File: src/rtl/eth_deframer.sv
// Receive-side Ethernet deframer: header capture, destination MAC filtering,
// FCS stripping, CRC-32/length/PHY-error checking, payload out as byte AXIS.
module eth_deframer #(
    parameter bit PROMISCUOUS      = 1'b0,
    parameter bit ACCEPT_BROADCAST = 1'b1,
    parameter bit CHECK_FCS        = 1'b1,
    parameter int MIN_FRAME        = 64,
    parameter int MAX_FRAME        = 1518
) (
    input  logic        clk,
    input  logic        sreset,
    input  logic [47:0] local_mac,
    input  logic        in_axis_tvalid,
    input  logic        in_axis_tlast,
    input  logic [7:0]  in_axis_tdata,
    input  logic        in_axis_tuser,
    output logic        out_axis_tvalid,
    output logic        out_axis_tlast,
    output logic [7:0]  out_axis_tdata,
    output logic        out_axis_tuser,
    output logic [47:0] dst_mac,
    output logic [47:0] src_mac,
    output logic [15:0] ethertype,
    output logic        hdr_valid,
    output logic        frame_ok,
    output logic        frame_err
);

    localparam logic [1:0] ST_RESYNC  = 2'd0;
    localparam logic [1:0] ST_HDR     = 2'd1;
    localparam logic [1:0] ST_PAYLOAD = 2'd2;
    localparam logic [1:0] ST_DROP    = 2'd3;

    localparam logic [10:0] MIN_L     = 11'(MIN_FRAME);
    localparam logic [10:0] MAX_L     = 11'(MAX_FRAME);
    localparam logic [31:0] CRC_RESID = 32'hDEBB20E3;

    logic [1:0]  state_q, state_d;
    logic [10:0] cnt_q, cnt_d;
    logic [31:0] crc_q, crc_d;
    logic        err_q, err_d;
    logic [47:0] dst_sh_q, dst_sh_d;
    logic [47:0] src_sh_q, src_sh_d;
    logic [15:0] et_sh_q, et_sh_d;
    logic [31:0] dly_q, dly_d;
    logic [2:0]  fill_q, fill_d;

    logic        out_valid_q, out_valid_d;
    logic        out_last_q, out_last_d;
    logic [7:0]  out_data_q, out_data_d;
    logic        out_user_q, out_user_d;
    logic [47:0] dst_mac_q, dst_mac_d;
    logic [47:0] src_mac_q, src_mac_d;
    logic [15:0] ethertype_q, ethertype_d;
    logic        hdr_valid_q, hdr_valid_d;
    logic        frame_ok_q, frame_ok_d;
    logic        frame_err_q, frame_err_d;

    logic [10:0] cnt_inc;
    logic [31:0] crc_nx;
    logic        err_nx;
    logic [47:0] dst_full;
    logic        accept_now;

    function automatic logic [31:0] crc_byte(input logic [31:0] c, input logic [7:0] b);
        logic [31:0] r;
        r = c ^ {24'h0, b};
        for (int i = 0; i < 8; i++) begin
            r = r[0] ? ((r >> 1) ^ 32'hEDB88320) : (r >> 1);
        end
        return r;
    endfunction

    always_comb begin
        cnt_inc    = (cnt_q == 11'd2047) ? cnt_q : cnt_q + 11'd1;
        crc_nx     = crc_byte(crc_q, in_axis_tdata);
        // Error status as it stands once the current beat is included.
        err_nx     = err_q | in_axis_tuser | (cnt_inc > MAX_L)
                   | (in_axis_tlast & (cnt_inc < MIN_L))
                   | (CHECK_FCS & in_axis_tlast & (crc_nx != CRC_RESID));
        dst_full   = {dst_sh_q[39:0], in_axis_tdata};
        accept_now = PROMISCUOUS || (dst_full == local_mac)
                   || (ACCEPT_BROADCAST && (&dst_full));

        state_d     = state_q;
        cnt_d       = cnt_q;
        crc_d       = crc_q;
        err_d       = err_q;
        dst_sh_d    = dst_sh_q;
        src_sh_d    = src_sh_q;
        et_sh_d     = et_sh_q;
        dly_d       = dly_q;
        fill_d      = fill_q;
        out_valid_d = 1'b0;
        out_last_d  = 1'b0;
        out_data_d  = 8'h00;
        out_user_d  = 1'b0;
        dst_mac_d   = dst_mac_q;
        src_mac_d   = src_mac_q;
        ethertype_d = ethertype_q;
        hdr_valid_d = 1'b0;
        frame_ok_d  = 1'b0;
        frame_err_d = 1'b0;

        if (in_axis_tvalid) begin
            cnt_d = cnt_inc;
            crc_d = crc_nx;
            err_d = err_nx;
            case (state_q)
                ST_RESYNC: begin
                    if (in_axis_tlast) state_d = ST_HDR;
                end
                ST_HDR: begin
                    if (cnt_q < 11'd6) begin
                        dst_sh_d = dst_full;
                    end else if (cnt_q < 11'd12) begin
                        src_sh_d = {src_sh_q[39:0], in_axis_tdata};
                    end else begin
                        et_sh_d = {et_sh_q[7:0], in_axis_tdata};
                    end
                    if (cnt_q == 11'd5 && !accept_now) state_d = ST_DROP;
                    if (cnt_q == 11'd13) begin
                        hdr_valid_d = 1'b1;
                        dst_mac_d   = dst_sh_q;
                        src_mac_d   = src_sh_q;
                        ethertype_d = {et_sh_q[7:0], in_axis_tdata};
                        state_d     = ST_PAYLOAD;
                    end
                    // Bytes 6..13 are only seen here after acceptance at byte 5.
                    if (in_axis_tlast) begin
                        state_d     = ST_HDR;
                        frame_err_d = (cnt_q > 11'd5) || (cnt_q == 11'd5 && accept_now);
                    end
                end
                ST_PAYLOAD: begin
                    dly_d  = {dly_q[23:0], in_axis_tdata};
                    fill_d = (fill_q == 3'd4) ? 3'd4 : fill_q + 3'd1;
                    if (fill_q == 3'd4) begin
                        out_valid_d = 1'b1;
                        out_data_d  = dly_q[31:24];
                        out_last_d  = in_axis_tlast;
                        out_user_d  = in_axis_tlast & err_nx;
                    end
                    if (in_axis_tlast) begin
                        state_d = ST_HDR;
                        if (fill_q == 3'd4) begin
                            frame_ok_d  = ~err_nx;
                            frame_err_d = err_nx;
                        end else begin
                            frame_err_d = 1'b1;
                        end
                    end
                end
                default: begin
                    if (in_axis_tlast) state_d = ST_HDR;
                end
            endcase
            if (in_axis_tlast) begin
                cnt_d  = 11'd0;
                crc_d  = 32'hFFFFFFFF;
                err_d  = 1'b0;
                fill_d = 3'd0;
            end
        end
    end

    always_ff @(posedge clk) begin
        if (sreset) begin
            state_q     <= ST_RESYNC;
            cnt_q       <= 11'd0;
            crc_q       <= 32'hFFFFFFFF;
            err_q       <= 1'b0;
            dst_sh_q    <= 48'h0;
            src_sh_q    <= 48'h0;
            et_sh_q     <= 16'h0;
            dly_q       <= 32'h0;
            fill_q      <= 3'd0;
            out_valid_q <= 1'b0;
            out_last_q  <= 1'b0;
            out_data_q  <= 8'h00;
            out_user_q  <= 1'b0;
            dst_mac_q   <= 48'h0;
            src_mac_q   <= 48'h0;
            ethertype_q <= 16'h0;
            hdr_valid_q <= 1'b0;
            frame_ok_q  <= 1'b0;
            frame_err_q <= 1'b0;
        end else begin
            state_q     <= state_d;
            cnt_q       <= cnt_d;
            crc_q       <= crc_d;
            err_q       <= err_d;
            dst_sh_q    <= dst_sh_d;
            src_sh_q    <= src_sh_d;
            et_sh_q     <= et_sh_d;
            dly_q       <= dly_d;
            fill_q      <= fill_d;
            out_valid_q <= out_valid_d;
            out_last_q  <= out_last_d;
            out_data_q  <= out_data_d;
            out_user_q  <= out_user_d;
            dst_mac_q   <= dst_mac_d;
            src_mac_q   <= src_mac_d;
            ethertype_q <= ethertype_d;
            hdr_valid_q <= hdr_valid_d;
            frame_ok_q  <= frame_ok_d;
            frame_err_q <= frame_err_d;
        end
    end

    assign out_axis_tvalid = out_valid_q;
    assign out_axis_tlast  = out_last_q;
    assign out_axis_tdata  = out_data_q;
    assign out_axis_tuser  = out_user_q;
    assign dst_mac         = dst_mac_q;
    assign src_mac         = src_mac_q;
    assign ethertype       = ethertype_q;
    assign hdr_valid       = hdr_valid_q;
    assign frame_ok        = frame_ok_q;
    assign frame_err       = frame_err_q;

endmodule

File: config.mk
export PLATFORM = ihp-sg13g2
export DESIGN_NAME = eth_deframer
export DESIGN_NICKNAME = d
export VERILOG_FILES = /design/src/rtl/eth_deframer.sv
export SDC_FILE = /design/constraint.sdc
export NUM_CORES = 1
export LEC_CHECK = 0
export ABC_AREA = 0
export BUFFER_PORTS_ARGS = -buffer_cell sg13g2_buf_2
export CAP_MARGIN = 20
export CORE_MARGIN = 20
export CORE_UTILIZATION = 50
export DETAILED_ROUTE_END_ITERATION = 12
export GPL_TIMING_DRIVEN = 1
export HOLD_SLACK_MARGIN = 0.15
export PLACE_DENSITY = 0.72
export REMOVE_ABC_BUFFERS = 1
export SLEW_MARGIN = 15
export SYNTH_ARGS = -nofsm -noshare
export SYNTH_HDL_FRONTEND = slang
export SYNTH_SLANG_ARGS = --single-unit
File: constraint.sdc
create_clock -name clk -period 4.41 [get_ports clk]
set_clock_uncertainty 0.15 [all_clocks]
set_input_delay 0.2205 -clock clk [delete_from_list [all_inputs] [get_ports clk]]
set_output_delay 0.2205 -clock clk [all_outputs]
set_load 0.1 [all_outputs]
==> results of run 1 <==
-- power by group --
part,internal (mW),total (mW),switching [mW]
registers,3.91,3.97,0.0522
logic,0.369,0.876,0.507
clock network,1.46,2.27,0.805
total,5.75,7.11,1.36
-- worst max-delay path: stages --
cell	delay, ns
dlygate4sd3_1	0.35
buf_2	0.19
xnor2_1	0.41
xnor2_1	0.51
xnor2_1	0.32
or3_1	0.20
a22oi_1	0.09
and4_2	0.20
and3_1	0.12
-- layout by cell type, fill, tap and decap left out, drive strengths merged --
cell,synthesis,routed
xnor2,113,113
nand2b,15,15
nand2,538,538
dfrbpq,311,311
tiehi,1,311
nor2b,5,5
nand3b,6,6
and2,19,19
nand4,27,27
xor2,19,19
a21oi,272,272
nor3,13,13
or3,5,5
and3,4,4
mux2,3,3
nor4,10,10
buf,126,378
nor2,41,41
dlygate4sd3,0,51
or2,4,4
nand3,17,17
a21o,5,5
inv,16,17
a221oi,9,9
o21ai,40,40
and4,2,2
a22oi,4,4
-- path summary, 6_finish.rpt --
check | start | to | cells past startpoint
setup / recovery | in_axis_tdata[7] | frame_ok | 9
hold / removal | dst_sh_q[44] | dst_mac[44] | 2
setup reg to reg | cnt_q[10] | src_mac[26] | 12
hold reg to reg | dst_sh_q[44] | dst_mac[44] | 2
-- through the flow --
step	total power [mW]	util, %	setup slack, ns	cell area, um^2	hold WS [ns]
floorplan	4.62	-	1.01	28100	0.105
global placement	4.85	58.8	1.99	30800	0.111
detailed placement	4.86	58.8	1.87	30800	0.113
CTS	7.12	64.2	1.83	33700	0.150
global route	7.33	64.2	1.62	33700	0.160
finish	7.11	64.2	1.84	33700	0.143
-- layout make-up --
| cell class | instances | area share [%] |
|---|---|---|
| Multi-Input combinational cell | 1171 | 31.3 |
| Timing Repair Buffer | 380 | 10.6 |
| Clock inverter | 1 | 0.0161 |
| Inverter | 16 | 0.258 |
| Sequential cell | 311 | 45.2 |
| Tie cell | 311 | 6.70 |
| Clock buffer | 49 | 6.01 |
-- cells by family (layout without fill, tap and decap cells) --
kind of cell	after synthesis	in the layout	synth area share, %
flip-flops	311	311	56.7
buffers and inverters	142	446	4.01
XOR/XNOR	132	132	7.13
other	1	311	0.0270
AND/OR/NAND/NOR	706	706	20.5
AO/OA/AOI/OAI	330	330	11.4
multiplexers	3	3	0.203
-- flip-flops by register name, indices dropped and copies added (netlist names), 3 cells and up --
name,count
out_axis_tdata,8
cnt_q,11
ethertype,16
src_sh_q,48
dst_sh_q,48
dly_q,32
fill_q,3
et_sh_q,8
src_mac,48
dst_mac,48
crc_q,32
-- layer usage --
layer   routed length (um)  track usage, %  vias to the layer above  share of wire (%)
Metal1                   -               -                     6493                  -
Metal2               29800            24.9                     5627                 54
Metal3               24000            15.0                      263                 43
Metal4                1610          0.0293                        4                2.9
Metal5                  15               0                        -              0.027
==> metrics, run 1 <==
most common cell in the netlist=nand2_1; Worst-Margin Slew=0.574 ns; placer congestion estimate=0.516; #FFs+latches synth=between 300 and 400; area of the multi-input gates=10,500 um^2; ANT cells=0; first-pass GRT wire length=85,400 um; Clock Latency Late Sink=approximately 0.3 ns; # setup viols final=0; max-fanout violation count=0; Remaining Overflow, GRT=0; io pins=187; share of cells above drive strength 1=10.6%; DP Cell Count=2,138; max_slew headroom=between 70 and 80%; Post-DP HPWL=42,500 um; Num Clock Sinks=311; iteration-0 DRC count of the detailed router=around 700; Pre-Repair DR Iteration Count=4; Initial Util=51.2%; Die Wd=272 um; CTS tree=built; cts-stage hold buffer count=between 50 and 60; leakage=1360 nW; CTS root buf=buf_8; RSZ-0062 raised after global routing=false; routed length per placed instance=roughly 25 um; WP data arrival=2.61 ns; IO Port Bufs=186; Seq/Total Area, Yosys=between 50% and 60%; max-slew violations=0; Total GRT Usage=9.74%; Worst-path clk slew=0.03 ns; Fmax=389 MHz; final hold vios=0; Mapped Cells=1,625; ranking of synthesized cells by area=dfrbpq_1 57%, nand2_1 15%, a21oi_1 9.2%; CTS H-Tree Depth=3; Tapcells=0; post-route minimum period=2.57 ns; list of most frequent post-synthesis cells=538 x nand2_1, 311 x dfrbpq_1, 272 x a21oi_1, 113 x xnor2_1, 111 x buf_1; CP endpoint kind=register; post-synth top area cell=dfrbpq_1; synthesis warning total=1; die area=about 74,000 um^2; FF/Latch Area=15,200 um^2; final WL=55,400 um; final-stage net count=2,300; Area Growth Syn to Fin=25.5%; fin cells=2,239; CP max FO=8; Num CTS Buffers=48; syn_area_per_cell=16.5 um^2; core area=52,500 um^2; filler cell count=2,627; # DRC=0; CP Launch Type=primary input; vias in the first global route=between 10,000 and 15,000; CP required=4.45 ns; Reg2Reg Setup Slack=2.08 ns; status=complete, no violations; total power per unit cell area=211 nW/um^2; clock buffer depth=3; period utilisation layout=58.3%; Worst VDD drop=4.96 mV; Crit Path Category=in -> reg; initial antenna violation count=0; total number of vias=12,400; Hold Crit Class=reg -> reg; ys flop type=dfrbpq_1; Synth Cell Area=26,900 um^2; Max-Cap Viols=0; Via density=5.53; Synth top area share=between 50% and 60%; Routed Antenna Nets=0; Distinct cells, synth=31; post_cts resized=0; # Post-CTS Setup Buffers=0; total negative slack=0 ns; # rows=60; largest net degree at the start of global routing=9; die height=roughly 270 um
Note: power is estimated with default switching activity, not from simulation.
==> run 2, diff against run 1 <==
- ABC_AREA: 0 -> 1
- clock period: 4.41 -> 2.6 ns (I/O delays scaled with it)
==> metrics, run 2 <==
status=complete, no violations; Pre-Repair DR Iteration Count=4; placer congestion estimate=~0.50; DP Cell Count=2,178; synthesis warning total=1; total number of vias=12,700; Worst VDD drop=approximately 5 mV; WP data arrival=~2.2 ns; Metal3 Resource Use GR=15.2%; io pins=187; Clock Latency Late Sink=0.31 ns; Worst-path clk slew=0.02 ns; CP endpoint kind=register; Mapped Cells=1,646; CTS H-Tree Depth=3; max_slew headroom=between 80% and 90%; # rows=60; grt peak-use layer=Metal2; core area=52,700 um^2; Seq/Total Area, Yosys=~56%; CP required=2.63 ns; CP max FO=8; most common cell in the netlist=dfrbpq_1; worst reg2reg startpoint=crc_q[0]; ys flop type=dfrbpq_1; largest net degree at the start of global routing=9; total negative slack=0 ns; Total GRT Usage=9.89%; first-pass GRT wire length=86,900 um; main combinational cell family by area after synthesis=compound AO/OA/AOI/OAI gates; leakage=~1400 nW; # setup viols final=0; Die Wd=273 um; final WL=roughly 57,000 um; CTS root buf=buf_8; Synth Cell Area=about 27,000 um^2; routed length per placed instance=around 25 um; iteration-0 DRC count of the detailed router=664; Fmax=~460 MHz; vias in the first global route=12,800; list of most frequent post-synthesis cells=311 x dfrbpq_1, 289 x o21ai_1, 286 x a21oi_1, 184 x inv_1, 167 x nand2_1; Max-Cap Viols=0; Initial Util=between 50% and 60%; Via density=5.62; XOR/XNOR Fraction of Synth Area=5.47%; Simple-Gate Fraction of Synth Area=between 10% and 20%; CP Launch Type=primary input; Metal4 Usage GRT=0.314%; Routed Antenna Nets=0; final-stage net count=2,327; die area=74,400 um^2; post-synthesis mux area share=0%; period utilisation layout=84.5%; post-route minimum period=2.20 ns; Synth top area share=56.3%; max-slew violations=0; filler cell count=2,651; clock buffer depth=3; CP startpoint=in_axis_tdata[5]; Crit Path Category=in -> reg; Worst-Margin Slew=0.409 ns; Metal2 Resource Use GR=approximately a quarter; Distinct cells, synth=30; Compound-Gate Fraction of Synth Area=20.4%; Post-DP HPWL=44,000 um; syn_area_per_cell=around 16 um^2; CTS tree=built; Area Growth Syn to Fin=24.7%; Num CTS Buffers=48; Num Clock Sinks=311; post_cts resized=0; initial antenna violation count=0; die height=273 um; total power per unit cell area=337 nW/um^2; final hold vios=0; max-fanout violation count=0; IO Port Bufs=186; # DRC=0; RSZ-0062 raised after global routing=false; Remaining Overflow, GRT=0; HP Start=dly_q[31]; post-synth top area cell=dfrbpq_1; Tapcells=0; #FFs+latches synth=311; highest-count cells in the layout ignoring fill and taps=311 x dfrbpq_1, 311 x tiehi, 289 x o21ai_1; fin cells=~2,300; Hold Crit Class=reg -> reg; ANT cells=0; ranking of synthesized cells by area=dfrbpq_1 56%, o21ai_1 9.7%, a21oi_1 9.6%; share of cells above drive strength 1=12.5%
run 2: path summary, 6_finish.rpt:
check,cells after the start,slack (ns),endpoint
max,16,0.40,frame_err
min,2,0.15,out_axis_tdata[7]
max reg2reg,17,0.54,frame_err
min reg2reg,2,0.15,out_axis_tdata[7]
run 2: final cells by class:
type,count,area (um^2),area share [%]
clock buffer,49,2030,6.00
clock inverter,1,5.44,0.0161
sequential,311,15200,45.1
timing repair buffer,372,3440,10.2
tie,311,2260,6.68
inverter,184,1000,2.97
multi-input combinational,1038,9810,29.1
run 2: repair_timing:
action                                  4_1_cts  5_1_grt
hold buffers                                 38        0
endpoints found under the setup margin        0        0
hold endpoints to repair                     90        0
setup buffers                                 0        0
run 2: cells by family (layout without fill, tap and decap cells):
group	count (synthesis)	after routing
compound gates	601	601
xor+xnor	102	102
buf+inv	296	606
flops	311	311
other cells	1	311
simple gates	335	335
run 2: critical path, cell delays in order:
cell and delay, ns:
dlygate4sd3_1 0.35, buf_2 0.18, xnor2_1 0.38, nand2_1 0.14, nand2_2 0.14, xnor2_1 0.13, nor2_1 0.10, nand2_1 0.09
nor2_1 0.07, nand3_1 0.10, nor2b_1 0.09, nand2_2 0.07, a21oi_2 0.07, nand2_2 0.09, nor2_2 0.07, nor3_2 0.03
run 2: metrics by stage:
step                instance area [um^2]  hold WS (ns)  power, mW  utilization (%)  setup slack, ns
floorplan                          28300        0.0299       7.29                -            -3.70
finish                             33800         0.146       11.4             64.1            0.404
global route                       33800         0.161       11.7             64.1            0.269
detailed placement                 31100         0.124       7.55             59.1            0.436
global placement                   31100         0.119       7.54             59.1            0.442
CTS                                33800         0.150       11.4             64.1            0.400
run 2: report_power, final:
group | internal, mW | switching (mW)
Sequential | 6.56 | 0.0696
Clock | 2.48 | 1.37
Combinational | 0.312 | 0.602
run 2: per-layer routing:
layer	vias to the layer above	wire length [um]
Metal5	-	12
Metal4	4	2530
Metal3	351	24000
Metal2	5731	30200
Metal1	6651	-
==> run 3, diff against run 2 <==
- PLACE_DENSITY: 0.72 -> 0.75
- clock period: 2.6 -> 1.8 ns (I/O delays scaled with it)
==> metrics, run 3 (synthesis gave the netlist of run 2 again) <==
CP Launch Type=register; CTS tree=built; Post-DP HPWL=45,800 um; IO Port Bufs=186; vias in the first global route=13,200; Tapcells=0; share of cells above drive strength 1=15.5%; Crit Path Category=reg -> reg; Clock power frac=33.1%; clock buffer depth=3; Num CTS Buffers=48; Worst VDD drop=between 10 and 15 mV; WP data arrival=1.86 ns; CP max stage cell=xnor2_1; failing checks=negative setup slack; # DRC=0; max-fanout violation count=0; Clock Latency Late Sink=0.31 ns; Total GRT Usage=10.2%; commonest non-fill, non-tap cell in the layout=tiehi; Worst-path clk slew=around 0.030 ns; leakage=1310 nW; Die Wd=273 um; placer congestion estimate=~0.5; post-route minimum period=1.83 ns; Area Growth Syn to Fin=30.0%; Max-Cap Viols=0; CTS root buf=buf_8; Core Util, Final=66.8%; Hold Crit Class=reg -> reg; Num Clock Sinks=between 300 and 400; Fmax=546 MHz; # rows=60; routed length per placed instance=24.5 um; DP Cell Count=about 2,300; CP required=1.83 ns; final WL=58,900 um; Remaining Overflow, GRT=0; delay of the slowest critical-path stage=0.20 ns; final hold vios=0; die area=74,400 um^2; Final WS setup=-0.0312 ns; Net Sw Frac=18.2%; dpl ws=-0.129 ns; Pre-Repair DR Iteration Count=5; sequential power share=roughly 57%; max_slew headroom=87.7%; first-pass GRT wire length=89,600 um; CP max FO=6; initial antenna violation count=0; die height=between 200 and 300 um; fin cells=~2,400; io pins=187; largest net degree at the start of global routing=9; most used cell along the critical path=nand2_2; CTS H-Tree Depth=3; total negative slack=-0.0440 ns; Worst-Margin Slew=0.308 ns; crit-path cells=xnor2_1 > nand2_2 > nand2_2 > buf_1 > nand2_1 > nand2_2 > xor2_1 > nand2_2 > nor2_2 > nand2_2 > nor2_2 > nand2_2 > a21oi_2 > nand2_2 > nor2_2 > nor3_2; # setup viols final=2; total power per unit cell area=approximately 480 nW/um^2; total number of vias=13,300; Via density=around 5.5; ANT cells=0; CP endpoint kind=register; RSZ-0062 raised after global routing=true; core area=52,700 um^2; Routed Antenna Nets=0; max-slew violations=0; status=finished, violations left; Buffers & Inverters on Critical Path=1; CP top delay family=simple AND/OR/NAND/NOR gates; Initial Util=51.4%; final-stage net count=2,462; iteration-0 DRC count of the detailed router=just over 700; highest-count cells in the layout ignoring fill and taps=311 x tiehi, 301 x dfrbpq_1, 289 x o21ai_1; power share of the combinational group=9.8%; period utilisation layout=102%; Int Pwr=about 14 mW; Design Power=16.8 mW; net switching power=about 3.1 mW
run 3: what timing repair did:
| action | 4_1_cts | 5_1_grt |
|---|---|---|
| setup buffers | 20 | 22 |
| pin swaps | 15 | 23 |
| endpoints found under the setup margin | 5 | 109 |
| endpoints found under the hold margin | 87 | 0 |
| hold buffers | 37 | 0 |
| resized for setup | 9 | 49 |
run 3: final cells by class:
| type | count | area (um^2) |
|---|---|---|
| Tie cell | 311 | 2260 |
| Clock inverter | 1 | 5.44 |
| Timing Repair Buffer | 507 | 4740 |
| Fill cell | 2585 | 17500 |
| Sequential cell | 311 | 15300 |
| Multi-Input combinational cell | 1038 | 9910 |
| Inverter | 184 | 1000 |
| Clock buffer | 49 | 2030 |
run 3: power groups by stage:
stage / Sequential, mW / Combinational, mW / Clock, mW
after CTS: 9.58 / 1.54 / 5.60
after detailed placement: 9.65 / 1.43 / 0
final: 9.58 / 1.65 / 5.57
after global placement: 9.65 / 1.40 / 0
after global routing: 9.59 / 1.81 / 5.84
after floorplan: 9.61 / 0.923 / 0
run 3: stage by stage:
| step | hold WS [ns] | cell area, um^2 |
|---|---|---|
| 2_1_floorplan | -0.0101 | 28300 |
| 3_3_place_gp | 0.112 | 32100 |
| 3_5_place_dp | 0.120 | 32100 |
| 4_1_cts | 0.150 | 34900 |
| 5_1_grt | 0.159 | 35200 |
| 6_report | 0.147 | 35200 |
run 3: layer usage:
metal	routed length, um	track usage (%)
Metal2	32200	26.6
Metal3	24000	15.0
Metal4	2600	0.419
Metal5	11	0
run 3: worst paths after layout:
path / startpoint / to / slack (ns) / cells after the start
setup / recovery: crc_q[4] / frame_err / -0.03 / 16
hold / removal: dly_q[8] / dly_q[8] / 0.15 / 2
setup reg to reg: crc_q[4] / frame_err / -0.03 / 16
hold reg to reg: dly_q[8] / dly_q[8] / 0.15 / 2
run 3: worst register-to-register path, stage delays in order, from the launching register on:
cell	delay (ns)
dfrbpq_2	0.19
xnor2_1	0.20
nand2_2	0.12
nand2_2	0.12
buf_1	0.10
nand2_1	0.06
nand2_2	0.05
xor2_1	0.15
nand2_2	0.07
nor2_2	0.06
nand2_2	0.05
nor2_2	0.05
nand2_2	0.06
a21oi_2	0.07
nand2_2	0.09
nor2_2	0.07
nor3_2	0.03
